File: config.mk
export PLATFORM = asap7
export DESIGN_NAME = alu_share_arbiter
export DESIGN_NICKNAME = d
export VERILOG_FILES = /design/src/rtl/alu_share_arbiter.sv
export SDC_FILE = /design/constraint.sdc
export NUM_CORES = 1
export LEC_CHECK = 0
export ABC_AREA = 1
export BUFFER_PORTS_ARGS = -buffer_cell BUFx4_ASAP7_75t_R
export CORE_MARGIN = 1.5
export CORE_UTILIZATION = 49
export CORNER = TC
export DETAILED_ROUTE_END_ITERATION = 10
export PLACE_DENSITY = 0.85
export SYNTH_ARGS = -nofsm -noshare
export SYNTH_HDL_FRONTEND = slang
export SYNTH_SLANG_ARGS = --single-unit
File: constraint.sdc
# times in ps, capacitances in fF
create_clock -name clk -period 245 [get_ports clk]
set_input_delay 12.25 -clock clk [delete_from_list [all_inputs] [get_ports clk]]
set_output_delay 12.25 -clock clk [all_outputs]
set_load 1 [all_outputs]
File: src/rtl/alu_share_arbiter.sv
`default_nettype none
// ============================================================================
//  Module      : alu_share_arbiter
//  Description : Round-robin sharing of one combinational ALU between two
//                valid/ready requesters. Operands are registered before the
//                ALU and the result is registered after it. One operation is
//                in flight at a time (IDLE -> EXEC -> RESP -> IDLE).
//  Revision    : 1.0 - initial release
// ============================================================================
module alu_share_arbiter #(
    parameter int DATA_WIDTH    = 32,
    parameter int OPCODE_LENGTH = 4
) (
    input  logic                     clk,
    input  logic                     reset,
    // requester 0
    input  logic                     req0_valid,
    output logic                     req0_ready,
    input  logic [DATA_WIDTH-1:0]    req0_a,
    input  logic [DATA_WIDTH-1:0]    req0_b,
    input  logic [OPCODE_LENGTH-1:0] req0_op,
    // requester 1
    input  logic                     req1_valid,
    output logic                     req1_ready,
    input  logic [DATA_WIDTH-1:0]    req1_a,
    input  logic [DATA_WIDTH-1:0]    req1_b,
    input  logic [OPCODE_LENGTH-1:0] req1_op,
    // responses
    output logic                     rsp0_valid,
    input  logic                     rsp0_ready,
    output logic [DATA_WIDTH-1:0]    rsp0_result,
    output logic                     rsp1_valid,
    input  logic                     rsp1_ready,
    output logic [DATA_WIDTH-1:0]    rsp1_result,
    // shared ALU
    output logic [DATA_WIDTH-1:0]    alu_srca,
    output logic [DATA_WIDTH-1:0]    alu_srcb,
    output logic [OPCODE_LENGTH-1:0] alu_op,
    input  logic [DATA_WIDTH-1:0]    alu_result,
    output logic                     busy
);

    typedef enum logic [1:0] {
        IDLE = 2'd0,
        EXEC = 2'd1,
        RESP = 2'd2
    } state_t;

    state_t                     r_state;
    logic [DATA_WIDTH-1:0]      r_srca;
    logic [DATA_WIDTH-1:0]      r_srcb;
    logic [OPCODE_LENGTH-1:0]   r_op;
    logic [DATA_WIDTH-1:0]      r_result;
    logic                       r_owner;
    logic                       r_last_grant;
    logic                       r_busy;
    logic                       r_rsp0_valid;
    logic                       r_rsp1_valid;

    logic                       w_grant;
    logic                       w_any_valid;
    logic                       w_owner_ready;

    // Sole valid requester wins; on contention the one not granted last wins.
    assign w_any_valid   = req0_valid | req1_valid;
    assign w_grant       = (req0_valid && req1_valid) ? ~r_last_grant : req1_valid;
    assign req0_ready    = (r_state == IDLE) && req0_valid && !w_grant;
    assign req1_ready    = (r_state == IDLE) && req1_valid &&  w_grant;
    // Only the owning requester's rsp_ready can retire the response.
    assign w_owner_ready = r_owner ? rsp1_ready : rsp0_ready;

    assign alu_srca    = r_srca;
    assign alu_srcb    = r_srcb;
    assign alu_op      = r_op;
    assign rsp0_valid  = r_rsp0_valid;
    assign rsp1_valid  = r_rsp1_valid;
    assign rsp0_result = r_result;
    assign rsp1_result = r_result;
    assign busy        = r_busy;

    // Control FSM with registered operand, result, owner and status outputs.
    always_ff @(posedge clk) begin
        if (reset) begin
            r_state      <= IDLE;
            r_srca       <= '0;
            r_srcb       <= '0;
            r_op         <= '0;
            r_result     <= '0;
            r_owner      <= 1'b0;
            r_last_grant <= 1'b1;
            r_busy       <= 1'b0;
            r_rsp0_valid <= 1'b0;
            r_rsp1_valid <= 1'b0;
        end else begin
            case (r_state)
                IDLE: begin
                    if (w_any_valid) begin
                        r_srca       <= w_grant ? req1_a  : req0_a;
                        r_srcb       <= w_grant ? req1_b  : req0_b;
                        r_op         <= w_grant ? req1_op : req0_op;
                        r_owner      <= w_grant;
                        r_last_grant <= w_grant;
                        r_busy       <= 1'b1;
                        r_state      <= EXEC;
                    end
                end
                EXEC: begin
                    r_result     <= alu_result;
                    r_rsp0_valid <= ~r_owner;
                    r_rsp1_valid <=  r_owner;
                    r_state      <= RESP;
                end
                RESP: begin
                    if (w_owner_ready) begin
                        r_rsp0_valid <= 1'b0;
                        r_rsp1_valid <= 1'b0;
                        r_busy       <= 1'b0;
                        r_state      <= IDLE;
                    end
                end
                default: begin
                    r_rsp0_valid <= 1'b0;
                    r_rsp1_valid <= 1'b0;
                    r_busy       <= 1'b0;
                    r_state      <= IDLE;
                end
            endcase
        end
    end

endmodule
`default_nettype wire

File: asap7_excerpts/config.mk
# Excerpt of asap7/config.mk
# A value set with ?= is a default, which the design's own settings replace.
export DONT_USE_CELLS          = *x1p*_ASAP7* *xp*_ASAP7*
export DONT_USE_CELLS          += SDF* ICG*
export PLACE_DENSITY ?= 0.60
export MIN_ROUTING_LAYER       ?= M2
export MIN_CLK_ROUTING_LAYER   ?= M4
export MAX_ROUTING_LAYER       ?= M7
File: asap7_excerpts/tech.lef
# Excerpt of asap7/lef/asap7_tech_1x_201209.lef
LAYER M1
  TYPE ROUTING ;
  DIRECTION VERTICAL ;
  PITCH 0.036 ;
  WIDTH 0.018 ;
END M1
LAYER M2
  TYPE ROUTING ;
  DIRECTION HORIZONTAL ;
  WIDTH 0.018 ;
  PITCH 0.045 0.036 ;
END M2
LAYER M3
  TYPE ROUTING ;
  DIRECTION VERTICAL ;
  PITCH 0.036 ;
  WIDTH 0.018 ;
END M3
LAYER M4
  TYPE ROUTING ;
  DIRECTION HORIZONTAL ;
  PITCH 0.048 ;
  WIDTH 0.024 ;
END M4
LAYER M5
  TYPE ROUTING ;
  DIRECTION VERTICAL ;
  PITCH 0.048 ;
  WIDTH 0.024 ;
END M5
LAYER M6
  TYPE ROUTING ;
  DIRECTION HORIZONTAL ;
  PITCH 0.064 ;
  WIDTH 0.032 ;
END M6
LAYER M7
  TYPE ROUTING ;
  DIRECTION VERTICAL ;
  PITCH 0.064 ;
  WIDTH 0.032 ;
  TYPE ROUTING ;
  DIRECTION VERTICAL ;
END M7
# Excerpt of asap7/lef/asap7sc7p5t_28_R_1x_220121a.lef
SITE asap7sc7p5t
  CLASS CORE ;
  SIZE 0.054 BY 0.270 ;
END asap7sc7p5t
File: asap7_excerpts/setRC.tcl
# Excerpt of asap7/setRC.tcl
# kohm/um and fF/um, for estimates until the routed wires are extracted.
set_layer_rc -layer M2 -resistance 4.62311E-02 -capacitance 1.84542E-01
set_layer_rc -layer M3 -resistance 3.63251E-02 -capacitance 1.53955E-01
set_layer_rc -layer M4 -resistance 2.03083E-02 -capacitance 1.89434E-01
set_layer_rc -layer M5 -resistance 1.93005E-02 -capacitance 1.71593E-01
set_layer_rc -layer M6 -resistance 1.18619E-02 -capacitance 1.76146E-01
set_layer_rc -layer M7 -resistance 1.25311E-02 -capacitance 1.47030E-01
set_wire_rc -signal -resistance 3.23151E-02 -capacitance 1.73323E-01
set_wire_rc -clock -resistance 5.13971E-02 -capacitance 1.44549E-01
File: asap7_excerpts/cells.lib
/* Excerpt of the cell library that the flow read, with its values unchanged. It holds, for a
   selection of cell families, the type with the most total area after synthesis (run 1). It also
   covers part of the worst setup path after layout (run 1). Some of that path's arcs have their
   delay table, in full. The other tables are samples, cut to their first index points. Units and
   nominal conditions, the same in each file, are given once. Everything else is left out. */
/* asap7/lib/NLDM/asap7sc7p5t_INVBUF_RVT_TT_nldm_220122.lib.gz */
library (asap7sc7p5t_INVBUF_RVT_TT_nldm_211120) {
  delay_model : table_lookup;
  capacitive_load_unit (1,ff);
  leakage_power_unit : "1pW";
  time_unit : "1ps";
  voltage_unit : "1V";
  nom_temperature : 25;
  nom_voltage : 0.7;
  operating_conditions (PVT_0P7V_25C) {
    process : 1;
    temperature : 25;
    voltage : 0.7;
  }
  lu_table_template (delay_template_7x7_x1) {
    variable_1 : input_net_transition;
    variable_2 : total_output_net_capacitance;
  }
  cell (BUFx2_ASAP7_75t_R) {
    area : 0.0729;
    pin (Y) {
      direction : output;
      function : "A";
      max_capacitance : 92.16;
      timing () {
        related_pin : "A";
        timing_sense : positive_unate;
        timing_type : combinational;
        cell_rise (delay_template_7x7_x1) {
          index_1 ("5, 10, 20, 40, 80, 160, 320");
          index_2 ("1.44, 2.88, 5.76, 11.52, 23.04, 46.08, 92.16");
          values ( \
            "17.1391, 20.4947, 26.5415, 38.1179, 60.9729, 106.576, 197.685", \
            "18.9382, 22.2233, 28.3809, 39.8884, 62.7182, 108.327, 199.436", \
            "22.2077, 25.515, 31.5351, 43.0399, 65.9169, 111.526, 202.637", \
            "27.6291, 31.04, 37.1229, 48.6769, 71.4952, 117.088, 208.215", \
            "34.9755, 38.488, 44.615, 56.2311, 79.1033, 124.755, 215.846", \
            "44.65, 48.4698, 54.6971, 66.3408, 89.2373, 135.164, 226.117", \
            "56.8816, 61.3067, 67.9985, 79.7046, 102.412, 148.057, 239.265" \
          );
        }
      }
    }
    pin (A) {
      direction : input;
      capacitance : 0.534279;
    }
  }
  cell (INVx1_ASAP7_75t_R) {
    area : 0.04374;
    leakage_power () {
      value : 51.1588;
    }
    pin (Y) {
      direction : output;
      function : "!A";
      max_capacitance : 46.08;
    }
    pin (A) {
      direction : input;
      capacitance : 0.619928;
    }
  }
}
/* asap7/lib/NLDM/asap7sc7p5t_OA_RVT_TT_nldm_211120.lib.gz */
library (asap7sc7p5t_OA_RVT_TT_nldm_211120) {
  lu_table_template (delay_template_7x7_x1) {
    variable_1 : input_net_transition;
    variable_2 : total_output_net_capacitance;
  }
  power_lut_template (power_template_7x7_x1) {
    variable_1 : input_transition_time;
    variable_2 : total_output_net_capacitance;
  }
  cell (OA21x2_ASAP7_75t_R) {
    area : 0.10206;
    leakage_power () {
      value : 177.822;
    }
    pin (Y) {
      direction : output;
      function : "(A1 * B) + (A2 * B)";
      max_capacitance : 92.16;
      internal_power () {
        related_pin : "B";
        when : "(!A1 * A2)";
        rise_power (power_template_7x7_x1) {
          index_1 ("5, 10");
          index_2 ("1.44, 2.88");
          values ( \
            "0.171632, 0.179926", \
            "0.167973, 0.176017" \
          );
        }
      }
    }
    pin (A1) {
      direction : input;
      capacitance : 0.554684;
    }
    pin (A2) {
      direction : input;
      capacitance : 0.584891;
    }
    pin (B) {
      direction : input;
      capacitance : 0.572654;
    }
  }
  cell (OAI21x1_ASAP7_75t_R) {
    area : 0.11664;
    pin (Y) {
      direction : output;
      function : "(!A1 * !A2) + (!B)";
      max_capacitance : 46.08;
      timing () {
        related_pin : "A1";
        timing_sense : negative_unate;
        timing_type : combinational;
        cell_rise (delay_template_7x7_x1) {
          index_1 ("5, 10, 20, 40, 80, 160, 320");
          index_2 ("0.72, 1.44, 2.88, 5.76, 11.52, 23.04, 46.08");
          values ( \
            "10.3316, 13.1814, 18.8372, 30.0249, 52.3277, 96.8692, 185.869", \
            "11.8486, 14.727, 20.4185, 31.5702, 53.9106, 98.4307, 187.404", \
            "14.9952, 18.023, 23.7343, 34.8714, 57.1136, 101.681, 190.586", \
            "19.4931, 23.4895, 30.292, 41.7025, 63.7443, 108.134, 197.146", \
            "25.6414, 30.8957, 39.9554, 54.438, 77.4349, 121.961, 210.727", \
            "34.0132, 41.0289, 53.0984, 72.1754, 102.44, 149.52, 238.686", \
            "46.4748, 55.475, 71.1027, 96.6761, 136.315, 198.535, 293.891" \
          );
        }
      }
    }
    pin (A1) {
      direction : input;
      capacitance : 1.1124;
    }
    pin (A2) {
      direction : input;
      capacitance : 0.952497;
    }
    pin (B) {
      direction : input;
      capacitance : 1.25069;
    }
  }
}
/* asap7/lib/NLDM/asap7sc7p5t_SEQ_RVT_TT_nldm_220123.lib */
library (asap7sc7p5t_SEQ_RVT_TT_nldm_220123) {
  power_lut_template (passive_power_template_7x1) {
    variable_1 : input_transition_time;
  }
  cell (DFFHQNx1_ASAP7_75t_R) {
    area : 0.2916;
    leakage_power () {
      value : 229.737;
    }
    pin (QN) {
      direction : output;
      function : "IQN";
      max_capacitance : 46.08;
    }
    pin (CLK) {
      direction : input;
      capacitance : 0.474736;
      internal_power () {
        when : "(!D * !QN)";
        fall_power (passive_power_template_7x1) {
          index_1 ("5, 10, 20");
          values ( \
            "0.573837, 0.570405, 0.564506" \
          );
        }
      }
    }
    pin (D) {
      direction : input;
      capacitance : 0.558822;
    }
    ff (IQN,IQNN) {
      clocked_on : "CLK";
      next_state : "!D";
    }
  }
}
/* asap7/lib/NLDM/asap7sc7p5t_SIMPLE_RVT_TT_nldm_211120.lib.gz */
library (asap7sc7p5t_SIMPLE_RVT_TT_nldm_211120) {
  lu_table_template (delay_template_7x7_x1) {
    variable_1 : input_net_transition;
    variable_2 : total_output_net_capacitance;
  }
  cell (AND2x2_ASAP7_75t_R) {
    area : 0.08748;
    leakage_power () {
      value : 149.786;
    }
    pin (Y) {
      direction : output;
      function : "(A * B)";
      max_capacitance : 92.16;
    }
    pin (A) {
      direction : input;
      capacitance : 0.483326;
    }
    pin (B) {
      direction : input;
      capacitance : 0.526322;
    }
  }
  cell (AND2x4_ASAP7_75t_R) {
    area : 0.1458;
    pin (Y) {
      direction : output;
      function : "(A * B)";
      max_capacitance : 184.32;
      timing () {
        related_pin : "A";
        timing_sense : positive_unate;
        timing_type : combinational;
        cell_rise (delay_template_7x7_x1) {
          index_1 ("5, 10, 20, 40, 80, 160, 320");
          index_2 ("2.88, 5.76, 11.52, 23.04, 46.08, 92.16, 184.32");
          values ( \
            "19.0612, 22.6542, 28.9304, 40.6716, 63.6538, 109.417, 200.8", \
            "20.2724, 23.8726, 30.1487, 41.8927, 64.878, 110.643, 202.022", \
            "22.5396, 26.1256, 32.4097, 44.1391, 67.1405, 112.907, 204.301", \
            "26.273, 29.9718, 36.3177, 48.1194, 71.1089, 116.886, 208.277", \
            "31.665, 35.4162, 41.8738, 53.7463, 76.8391, 122.658, 214.038", \
            "38.6182, 42.5711, 49.1244, 61.0611, 84.1754, 130.051, 221.479", \
            "46.8145, 51.3175, 58.1723, 70.2715, 93.3715, 139.166, 231.21" \
          );
        }
      }
    }
    pin (A) {
      direction : input;
      capacitance : 1.02282;
    }
    pin (B) {
      direction : input;
      capacitance : 0.986417;
    }
  }
}
== After elaboration in Yosys (flattened, before gate mapping) ==
Index checks and enable logic that the tools add are counted.
W data, S select, Z words.
Storage, ports and cells
  logic and storage cells: 43
  bits in registers: 107
Operators by class
  reductions and logical operators: 11
  bitwise logic cells: 5
  muxes and demuxes: 13
  eq/ne operators: 4
Operators with widths (number)
  $mux W32: 2
  $pmux W1 S3: 3
  $pmux W2 S3: 1
  $reduce_and A2 Y1: 3
  $logic_and A1 B1 Y1: 5
  $mux W1: 4
  $mux W2: 2
  $mux W4: 1
  $ne A2 B2 Y1 const B: 2
  $not A1 Y1: 4
  $reduce_and A3 Y1: 1
  $eq A2 B1 Y1 const B: 1
  $eq A2 B2 Y1 const B: 1
  $logic_not A2 Y1: 1
  $logic_not A1 Y1: 1
  $or A1 B1 Y1: 1

== Logic depth before layout (Yosys ltp) ==
Gate-level depths: netlist (run 1).
  word-level depth: 4
  gate-level depth with buffers: 6
  gate-level depth less buffers: 6

== Least setup slack after synthesis (run 1) ==
Ideal clock, no wire load.
  kind: register -> register
  start: reg r_state[0]
  end: reg r_owner
  clock period less this slack: 219.6 ps
  path slack: 25.4 ps
  required time: 226.9 ps
  arrival time: 201.5 ps
  cell stages (with the launch flop): 7
  buffers on the path: 2
  cells stage by stage: DFFHQNx1 > NAND2x2 > NOR2x2 > BUFx6f > BUFx6f > NOR2x1 > OA21x2
Between the ends
  cells in the longest elaborated chain, start to end: 2
Ends and longest elaborated chain
  start, declared: line 49  | state_t r_state;
  start signal, assigned: line 84  | r_state <= IDLE;
  start signal, assigned: line 104  | r_state <= EXEC;
  start signal, assigned: line 111  | r_state <= RESP;
  $logic_not A2 Y1: line 95  | case (r_state)
  $reduce_and A2 Y1 (no source line)
  end signal, assigned: line 101  | r_owner <= w_grant;
  end, declared: line 54  | logic r_owner;
Every way passes these cells.
A chain may end at the register's enable or synchronous reset.

== Worst setup path in the final report (run 1) ==
  start: reg r_last_grant
  end: reg r_op[1] (netlist: alu_op[1])
Between the ends
  cells in the longest elaborated chain, start to end: 3
Ends and longest elaborated chain
  start, declared: line 55  | logic r_last_grant;
  start signal, assigned: line 102  | r_last_grant <= w_grant;
  $not A1 Y1: line 66  | assign w_grant = (req0_valid && req1_valid) ? ~r_last_grant : req1_valid;
  $mux W1: line 66
  $mux W4: line 100  | r_op <= w_grant ? req1_op : req0_op;
  end signal, assigned: line 100
  end, declared: line 52  | logic [OPCODE_LENGTH-1:0] r_op;
Every way passes these cells.

== The excerpt's cells in the synthesized netlist (run 1) ==
Cells by type
  DFFHQNx1: number 107, area 31.201 µm²
  OA21x2: number 201, area 20.514 µm²
  OAI21x1: number 72, area 8.398 µm²
  INVx1: number 178, area 7.786 µm²
  AND2x2: number 70, area 6.124 µm²
  BUFx2: number 61, area 4.447 µm²
  types not in the excerpt (11): number 40, area 4.534 µm²
  total: number 729, area 83.004 µm²

== Slew, load and delay along the final worst setup path (run 1) ==
With extracted wires. A load is pins plus wire; the timer also models wire resistance, so a delay can differ from the table's value at that load.
Launch
  kind: register -> register
  launch clock arrival: 65.2 ps
Arcs
  DFFHQNx1: pins CLK -> QN, transitions rise -> fall, wire delay to the input 0.0 ps, input slew 29.7 ps, fanout 2, output load 1.83 fF, arc delay 60.6 ps
  OAI21x1: pins A1 -> Y, transitions fall -> rise, wire delay to the input 0.1 ps, input slew 28.2 ps, fanout 4, output load 4.13 fF, arc delay 31.2 ps
  BUFx3: pins A -> Y, transitions rise -> rise, wire delay to the input 0.4 ps, input slew 45.6 ps, fanout 2, output load 3.13 fF, arc delay 29.3 ps
  BUFx24: pins A -> Y, transitions rise -> rise, wire delay to the input 0.4 ps, input slew 14.7 ps, fanout 38, output load 34.41 fF, arc delay 26.0 ps
  AND2x4: pins A -> Y, transitions rise -> rise, wire delay to the input 22.1 ps, input slew 73.2 ps, fanout 1, output load 0.97 fF, arc delay 28.3 ps
  OA21x2: pins A1 -> Y, transitions rise -> rise, wire delay to the input 0.1 ps, input slew 9.0 ps, fanout 1, output load 0.93 fF, arc delay 20.9 ps
  BUFx2: pins A -> Y, transitions rise -> rise, wire delay to the input 0.1 ps, input slew 10.0 ps, fanout 1, output load 0.72 fF, arc delay 17.3 ps
At the end point
  arrival time: 302.0 ps
  required time: 300.9 ps
  path slack: -1.1 ps

==> impl_metrics.py, run 1 <==
metrics = {
    "cts": {
        "clk_path_buf_depth": 2,
        "htree_levels": 3,
        "cts-root-buf": "BUFx4",
        "numCtsBuffers": 9,
        "tritoncts": "done",
        "clk_pin_slew_worst_paths_ps": 33,
        "clkLatencyLatePin_ps": 65,
        "clock_sinks": 107,
    },
    "placement": {
        "gp_congestion": 0.5662,
        "port_buffers": 310,
        "place_inst": 1069,
        "post-place-ws_ps": 9.642,
        "hpwl_mm": 1.714,
    },
    "sta": {
        "rsz0062_at_grt": "true",
        "maxSlewViolCount": 0,
        "relSlewSlack_pct": 65.81,
        "hold_viol_final": 0,
        "tightest_slew_ps": 109.4,
        "min_period_over_period_pct": 100.4,
        "finalSetupViolCount": 1,
        "skew_ps": 3.385,
        "max_freq_mhz": 4064,
        "period_needed_ps": 246.1,
        "setup_ws_ps": -1.081,
    },
    "detailed_routing": {
        "ant_nets": 0,
        "wirelength_mm": 2.708,
        "first_iter_violations": 154,
        "wire_per_inst_um": 2.070,
        "drc_errors": 0,
        "dr.pass1.iters": 4,
        "viasPerCell": 6.187,
        "route.vias.total": 8093,
    },
    "setup_path": {
        "critPathKind": "reg -> reg",
        "end_kind": "register",
        "path_max_fanout": 38,
        "critPathLaunch": "r_last_grant",
        "crit_required_ps": 301,
        "critPathLaunchType": "register",
        "r2r_start": "r_last_grant",
        "worstPathArrival_ps": 302,
    },
    "floorplanning": {
        "fp-row-count": 47,
        "initial_core_util_pct": 50.47,
        "die_w_um": 16.02,
        "die-area_um2": 256.5,
        "core_um2": 164.5,
        "die_height_um": 16.02,
        "ioPinCount": 311,
    },
    "power": {
        "pwr-share-clk_pct": 18.5,
        "intPower_uw": 1138,
        "p_seq_share_pct": 39.0,
        "p_leak_uw": 0.1318,
        "p_switching_uw": 461.9,
        "netSwitchingFraction_pct": 28.87,
        "p_comb_share_pct": 42.6,
        "cellPowerDensity_nw_per_um2": 12090,
        "peakVddDrop_mv": 4.159,
        "finalPower_uw": 1600,
    },
    "logic_synthesis": {
        "syn-num-nets": 903,
        "synthCells": 729,
        "yosysUniqueCellTypes": 17,
        "synth_warnings": 1,
        "ys_ff_latch": 107,
        "synth_comb_area_leader": "compound AO/OA/AOI/OAI gates",
        "synth_seq_area_share_pct": 37.59,
        "synth_compound_area_share_pct": 35.39,
        "netlist.area_leader.share_pct": 37.59,
        "synth_area_um2": 83.00,
        "synthAdderAreaFrac_pct": 0,
        "yosys.area_share.simple_pct": 9.468,
        "synthTopCellsByArea": "DFFHQNx1, OA21x2, OAI21x1",
        "yosys.area.top_type": "DFFHQNx1",
        "syn-mean-instance-area_um2": 0.1139,
        "yosys.area_share.xor_xnor_pct": 0,
    },
    "layout": {
        "fin_cells": 1308,
        "multi_input_area_um2": 37.76,
        "drive_gt1_share_pct": 69.36,
        "seqCellArea_um2": 31.20,
        "num-fill-cells": 664,
        "area_growth_pct": 59.48,
        "antennaDiodeCount": 0,
        "fin_nets": 1383,
        "fin_util_pct": 80.49,
    },
    "job": {
        "drv_cap": 0,
    },
    "worst_hold_path": {
        "hold_start": "req1_a[24]",
        "worstHoldPathType": "in -> reg",
    },
    "status": {
        "violations": "negative setup slack",
        "status": "finished, violations left",
    },
    "grt": {
        "grt_pass1_wl_mm": 4.103,
        "grt_pass1_vias": 7775,
        "grt_use_total_pct": 12.35,
        "grt_max_degree": 77,
        "grt_overflow": 0,
    },
}
## sequential cells by signal, indices dropped and copies added (netlist names)
| register | cells |
|---|---|
| alu_srcb | 32 |
| r_owner | 1 |
| rsp0_result | 32 |
| alu_op | 4 |
| rsp0_valid | 1 |
| r_last_grant | 1 |
| r_state | 2 |
| busy | 1 |
| rsp1_valid | 1 |
| alu_srca | 32 |
## final cells by class
class	instances	area share, %
Clock buffer	14	1.234
Clock inverter	2	0.1322
Inverter	179	5.948
Multi-Input combinational cell	364	28.53
Sequential cell	107	23.57
Tap cell	94	2.071
Timing Repair Buffer	548	38.52
## stage by stage
step	setup TNS [ps]	hold WS (ps)	cell area (um^2)
floorplan	0	6.959	83.00
global placement	0	36.41	113.0
detailed placement	0	36.43	113.0
CTS	-1.757	1.959	130.9
global route	-25.92	0.8207	132.4
finish	-1.081	3.386	132.4
## worst paths after layout
kind,cells after the start,slack (ps),to
worst max-delay path,6,-1,alu_op[1]
worst min-delay path,5,3,alu_srca[24]
worst max register to register,6,-1,alu_op[1]
worst min register to register,1,54,busy
## cell usage after synthesis (all sizes together)
master,instances
NAND2,4
AOI21,4
BUF,79
NOR2,9
DFFHQN,107
INV,179
OA21,201
AND3,1
OAI21,72
OR3,2
NOR3,1
AND2,70
## power by group through the flow
stage	Sequential [uW]	Combinational, uW	Clock, uW
after floorplan	643	377	0
after global placement	644	580	0
after detailed placement	645	584	0
after CTS	622	660	301
after global routing	626	709	312
final	623	681	296
## routing by layer
metal	GRT usage (%)	wire (um)	part of all wire [%]
M2	24.35	865	32
M3	24.63	1271	47
M4	6.356	396	15
M5	4.970	175	6.5
M6	0	0	0
M7	0	0	0
## cell families (layout without fill, tap and decap cells)
| logic type | Yosys count | in the layout |
|---|---|---|
| AOI/OAI and AO/OA | 277 | 277 |
| and+or+nand+nor | 87 | 87 |
| buffers and inverters | 258 | 743 |
| DFF | 107 | 107 |
## worst max-delay path, stage by stage (launching register included)
cell and delay [ps]:
DFFHQNx1 61, OAI21x1 31, BUFx3 29, BUFx24 26, AND2x4 28, OA21x2 21
BUFx2 17
## what timing repair did
item / 4_1_cts / 5_1_grt
resized for setup: 6 / 17
hold buffers: 207 / 4
hold endpoints to repair: 105 / 4
endpoints found under the setup margin: 2 / 31
setup buffers: 7 / 3
gates cloned: 2 / 1
pin swaps: 1 / 10
## cell usage in the layout (no fill, tap or decap)
master / count
OAI21x1: 72
BUFx12: 1
BUFx4f: 3
BUFx24: 1
NAND2x1: 3
INVx5: 1
BUFx6f: 8
NOR2x1: 6
BUFx3: 16
NOR3x1: 1
AND2x4: 8
AND3x1: 1
NOR2x2: 3
INVx1: 176
DFFHQNx1: 107
INVx2: 3
BUFx10: 5
OR3x1: 2
AND2x2: 62
BUFx4: 318
AOI21x1: 4
BUFx16f: 1
BUFx2: 209
OA21x2: 201
INVx3: 1
NAND2x2: 1
Power figures use the tool's default switching activity.
==> inputs of run 2 (changes only) <==
--- a/config.mk
+++ b/config.mk
@@ -11,7 +11,10 @@
 export CORE_UTILIZATION = 49
 export CORNER = TC
 export DETAILED_ROUTE_END_ITERATION = 10
+export HOLD_SLACK_MARGIN = 10.0
 export PLACE_DENSITY = 0.85
+export SKIP_LAST_GASP = 1
+export SLEW_MARGIN = 0
 export SYNTH_ARGS = -nofsm -noshare
 export SYNTH_HDL_FRONTEND = slang
 export SYNTH_SLANG_ARGS = --single-unit
==> run 2 against run 1 <==
- the run still ends with negative setup slack unresolved
- non-clock buffer count rose by 164
- sequential power barely moved
- die area did not move
- clock power barely moved
- sequential share of layout area fell by 1.9 points
- global-route usage fell by 0.15 points
- combinational power rose by 9.0%
- critical path type unchanged
- largest cell class unchanged
- largest power group unchanged
==> impl_metrics.py, run 2 (synthesis results as in run 1) <==
metrics = {
    "floorplanning": {
        "ioPinCount": 311,
        "core_um2": 164.5,
        "die_w_um": 16.02,
        "die_height_um": 16.02,
        "initial_core_util_pct": 50.47,
        "fp-row-count": 47,
        "die-area_um2": 256.5,
    },
    "sta": {
        "period_needed_ps": 245.5,
        "setup_ws_ps": -0.4613,
        "maxSlewViolCount": 0,
        "skew_ps": 3.748,
        "tightest_slew_ps": 111.1,
        "finalSetupViolCount": 4,
        "relSlewSlack_pct": 65.30,
        "fin_hold_ws_ps": 15.00,
        "min_period_over_period_pct": 100.2,
        "rsz0062_at_grt": "true",
        "max_freq_mhz": 4074,
        "hold_viol_final": 0,
    },
    "power": {
        "cellPowerDensity_nw_per_um2": 11560,
        "p_leak_uw": 0.1427,
        "peakVddDrop_mv": 4.298,
    },
    "layout": {
        "fin_cells": 1472,
        "final_cell_mix": "BUFx2, BUFx4, OA21x2",
        "drive_gt1_share_pct": 72.93,
        "area_growth_pct": 73.62,
        "fin_util_pct": 87.62,
        "final_common_cell": "BUFx2",
        "fin_nets": 1547,
        "antennaDiodeCount": 0,
        "final_cell_area_um2": 144.1,
    },
    "placement": {
        "post-place-ws_ps": 9.642,
        "gp_congestion": 0.5662,
        "placed_area_um2": 113.0,
        "hpwl_mm": 1.714,
        "place_inst": 1069,
        "port_buffers": 310,
    },
    "setup_path": {
        "critPathLaunchType": "register",
        "critPathKind": "reg -> reg",
        "cp_slowest_cell": "DFFHQNx1",
        "path_cells": "NAND2x2 -> NOR2x2 -> BUFx10 -> OA21x2 -> OA21x2 -> BUFx2",
        "worstPathArrival_ps": 303,
        "path_buf_inv": 2,
        "ff2ff_setup_slack_ps": -0.5,
        "end_kind": "register",
        "crit_required_ps": 303,
        "path_max_fanout": 24,
        "cp_top_family": "flip-flops",
        "slowest_delay_ps": 68,
        "cpMostUsedCell": "OA21x2",
    },
    "cts": {
        "clkLatencyLatePin_ps": 66,
        "clock_sinks": 107,
        "tritoncts": "done",
        "numCtsBuffers": 9,
        "clk_pin_slew_worst_paths_ps": 30,
        "cts-root-buf": "BUFx4",
        "htree_levels": 3,
        "clk_path_buf_depth": 2,
    },
    "grt": {
        "grt_pass1_vias": 8013,
        "grt_pass1_wl_mm": 4.064,
        "grt_use_total_pct": 12.20,
        "grt_overflow": 0,
        "grt_max_degree": 77,
    },
    "detailed_routing": {
        "dr.pass1.iters": 4,
        "first_iter_violations": 223,
        "drc_errors": 0,
        "route.vias.total": 9389,
        "ant_nets": 0,
        "viasPerCell": 6.378,
        "wire_per_inst_um": 2.260,
        "wirelength_mm": 3.327,
    },
    "job": {
        "drv_cap": 0,
    },
    "worst_hold_path": {
        "worstHoldPathType": "in -> reg",
    },
    "status": {
        "violations": "negative setup slack",
        "status": "finished, violations left",
    },
}
run 2: cell types whose count changed in the layout (fill, tap and decap cells not counted), sizes merged:
| cell | delta |
|---|---|
| BUF | +164 |
run 2: path summary, 6_finish.rpt:
kind,start,cells past startpoint,to
min reg2reg,busy,1,busy
max,r_state[0],6,alu_srcb[3]
min,rsp0_ready,6,busy
max reg2reg,r_state[0],6,alu_srcb[3]
run 2: layout make-up:
| class | count | area [um^2] |
|---|---|---|
| repair buffers | 712 | 62.91 |
| inverters | 179 | 7.859 |
| well taps | 94 | 2.741 |
| fillers | 522 | 20.35 |
| clock buffers | 14 | 1.633 |
| clock inverters | 2 | 0.1750 |
| multi-input cells | 364 | 37.59 |
| flip-flops and latches | 107 | 31.20 |
run 2: power by group:
group / switching (uW) / internal [uW] / total, uW
registers: 22.2 / 604 / 626
clock network: 175 / 124 / 299
logic: 298 / 444 / 742
run 2: through the flow:
| step | setup TNS (ps) | power (uW) |
|---|---|---|
| 3_5_place_dp | 0 | 1229 |
| 6_report | -1.442 | 1666 |
| 2_1_floorplan | 0 | 1020 |
| 4_1_cts | -3.272 | 1587 |
| 5_1_grt | -87.12 | 1707 |
| 3_3_place_gp | 0 | 1224 |
run 2: worst register-to-register path, stage delays in order, from the launching register on:
cell and delay [ps]:
DFFHQNx1 68, NAND2x2 21, NOR2x2 30, BUFx10 42, OA21x2 34, OA21x2 23
BUFx2 19
run 2: per-layer routing:
layer / global-route usage (%) / wire length [um] / up-vias
M3: 24.34 / 1636 / 885
M2: 23.13 / 1012 / 4827
M1: - / - / 3501
M7: 0 / 0 / -
M4: 6.612 / 479 / 176
M5: 5.625 / 199 / 0
M6: 0 / 0 / 0
run 2: repair_timing:
item,4_1_cts,5_1_grt
pin swaps,1,5
cloned,2,1
setup buffers,7,1
setup endpoints to repair,2,37
endpoints found under the hold margin,105,101
resized for setup,5,11
hold buffers,222,155
==> inputs of run 3 (changes only) <==
--- a/config.mk
+++ b/config.mk
@@ -7,12 +7,14 @@
 export LEC_CHECK = 0
 export ABC_AREA = 1
 export BUFFER_PORTS_ARGS = -buffer_cell BUFx4_ASAP7_75t_R
+export CELL_PAD_IN_SITES_DETAIL_PLACEMENT = 0
+export CELL_PAD_IN_SITES_GLOBAL_PLACEMENT = 1
 export CORE_MARGIN = 1.5
-export CORE_UTILIZATION = 49
+export CORE_UTILIZATION = 35
 export CORNER = TC
 export DETAILED_ROUTE_END_ITERATION = 10
 export HOLD_SLACK_MARGIN = 10.0
-export PLACE_DENSITY = 0.85
+export PLACE_DENSITY = 0.84
 export SKIP_LAST_GASP = 1
 export SLEW_MARGIN = 0
 export SYNTH_ARGS = -nofsm -noshare
==> run 3 against run 2 <==
- the flow now finishes without violations
- clock power up 22%
- critical endpoint is now rsp0_result[0]
- utilization down 25 points
- flip-flop and latch count unchanged
- largest power group unchanged
==> impl_metrics.py, run 3 (synthesis results as in run 1) <==
metrics = {
    "detailed_routing": {
        "viasPerCell": 5.722,
        "dr.pass1.iters": 4,
        "ant_nets": 0,
        "drc_errors": 0,
        "wl_m3_mm": 1.198,
        "wl_m4_um": 378,
        "wirelength_mm": 2.698,
        "drt-m2-wl_um": 971,
        "wire_per_inst_um": 1.805,
        "first_iter_violations": 81,
        "route.vias.total": 8554,
    },
    "sta": {
        "rsz0062_at_grt": "true",
        "hold_viol_final": 0,
        "max_freq_mhz": 4158,
        "relSlewSlack_pct": 70.06,
        "finalSetupViolCount": 0,
        "tightest_slew_ps": 95.82,
        "tns_ps": 0,
        "setup_ws_ps": 4.510,
        "period_needed_ps": 240.5,
        "fin_hold_ws_ps": 14.25,
        "skew_ps": 3.847,
        "min_period_over_period_pct": 98.16,
        "maxSlewViolCount": 0,
    },
    "power": {
        "peakVddDrop_mv": 4.515,
        "cellPowerDensity_nw_per_um2": 11820,
        "p_leak_uw": 0.1455,
    },
    "floorplanning": {
        "initial_core_util_pct": 35.80,
        "die_w_um": 18.40,
        "ioPinCount": 311,
        "core_um2": 231.9,
        "die-area_um2": 338.5,
        "die_height_um": 18.40,
        "fp-row-count": 56,
    },
    "grt": {
        "grt_pass1_wl_mm": 3.857,
        "grt_pass1_vias": 7549,
        "grt_use_total_pct": 8.770,
        "grt_max_degree": 60,
        "grt_overflow": 0,
    },
    "setup_path": {
        "path_max_fanout": 32,
        "critPathLaunchType": "register",
        "worstPathArrival_ps": 297,
        "crit_required_ps": 301,
        "critPathKind": "reg -> reg",
        "end_kind": "register",
    },
    "cts": {
        "tritoncts": "done",
        "clk_path_buf_depth": 2,
        "clkLatencyLatePin_ps": 66,
        "cts-root-buf": "BUFx4",
        "htree_levels": 3,
        "clk_pin_slew_worst_paths_ps": 31,
        "numCtsBuffers": 9,
        "clock_sinks": 107,
    },
    "layout": {
        "fin_util_pct": 62.77,
        "antennaDiodeCount": 0,
        "fin_nets": 1552,
        "final_cell_mix": "BUFx2, BUFx4, OA21x2",
        "seqCellArea_um2": 31.20,
        "area_growth_pct": 75.36,
        "multi_input_area_um2": 37.30,
        "num-fill-cells": 1123,
        "final_common_cell": "BUFx2",
        "drive_gt1_share_pct": 73.10,
    },
    "placement": {
        "post-place-ws_ps": 15.39,
        "hpwl_mm": 1.812,
        "port_buffers": 310,
        "gp_congestion": 0.5429,
    },
    "job": {
        "drv_cap": 0,
    },
    "status": {
        "status": "complete, no violations",
    },
    "worst_hold_path": {
        "worstHoldPathType": "in -> reg",
    },
}
run 3: power by group:
part / switching [uW] / internal [uW] / leakage [uW]
Clock: 185 / 182 / 0.00330
Sequential: 18.3 / 603 / 0.0242
Combinational: 279 / 453 / 0.118
Total: 482 / 1240 / 0.145
run 3: critical path, stage by stage (launching register included):
cell      delay (ps)
DFFHQNx1          67
BUFx3             26
INVx2             12
NOR2x2            19
BUFx12f           25
OA21x2            30
OA21x2            22
BUFx2             18
run 3: per-layer routing:
layer  vias up  global-route usage [%]  share of wire [%]
M7           -                       0                  0
M6           0                       0                  0
M5           0                   3.666                5.5
M4         152                   6.241                 14
M3         571                   15.61                 44
M2        4320                   17.95                 36
M1        3511                       -                  -
run 3: repair_timing:
item,4_1_cts,5_1_grt
endpoints found under the setup margin,2,45
gates cloned,1,0
resized for setup,5,15
setup buffers,5,4
hold buffers,223,155
endpoints found under the hold margin,105,69
pin swaps,1,2
run 3: metrics by stage:
| step | cell area (um^2) | instances | total power [uW] |
|---|---|---|---|
| 4_1_cts | 133.1 | 1336 | 1665 |
| 3_5_place_dp | 113.8 | 1091 | 1234 |
| 2_1_floorplan | 83.00 | 729 | 1020 |
| 3_3_place_gp | 113.8 | 1091 | 1232 |
| 6_report | 145.6 | 1495 | 1720 |
| 5_1_grt | 145.6 | 1495 | 1776 |
run 3: path summary, 6_finish.rpt:
path               from             end  slack (ps)  depth (start not counted)
max          r_state[1]  rsp0_result[0]           5                          7
min          rsp0_ready            busy          14                          6
max reg2reg  r_state[1]  rsp0_result[0]           5                          7
min reg2reg        busy            busy          53                          1
run 3: cell type report:
class | instances | area share, %
clock buffer | 14 | 1.503
clock inverter | 2 | 0.1503
inverter | 179 | 5.439
multi-input combinational | 364 | 25.62
sequential | 107 | 21.44
tap | 112 | 2.244
timing repair buffer | 717 | 43.60
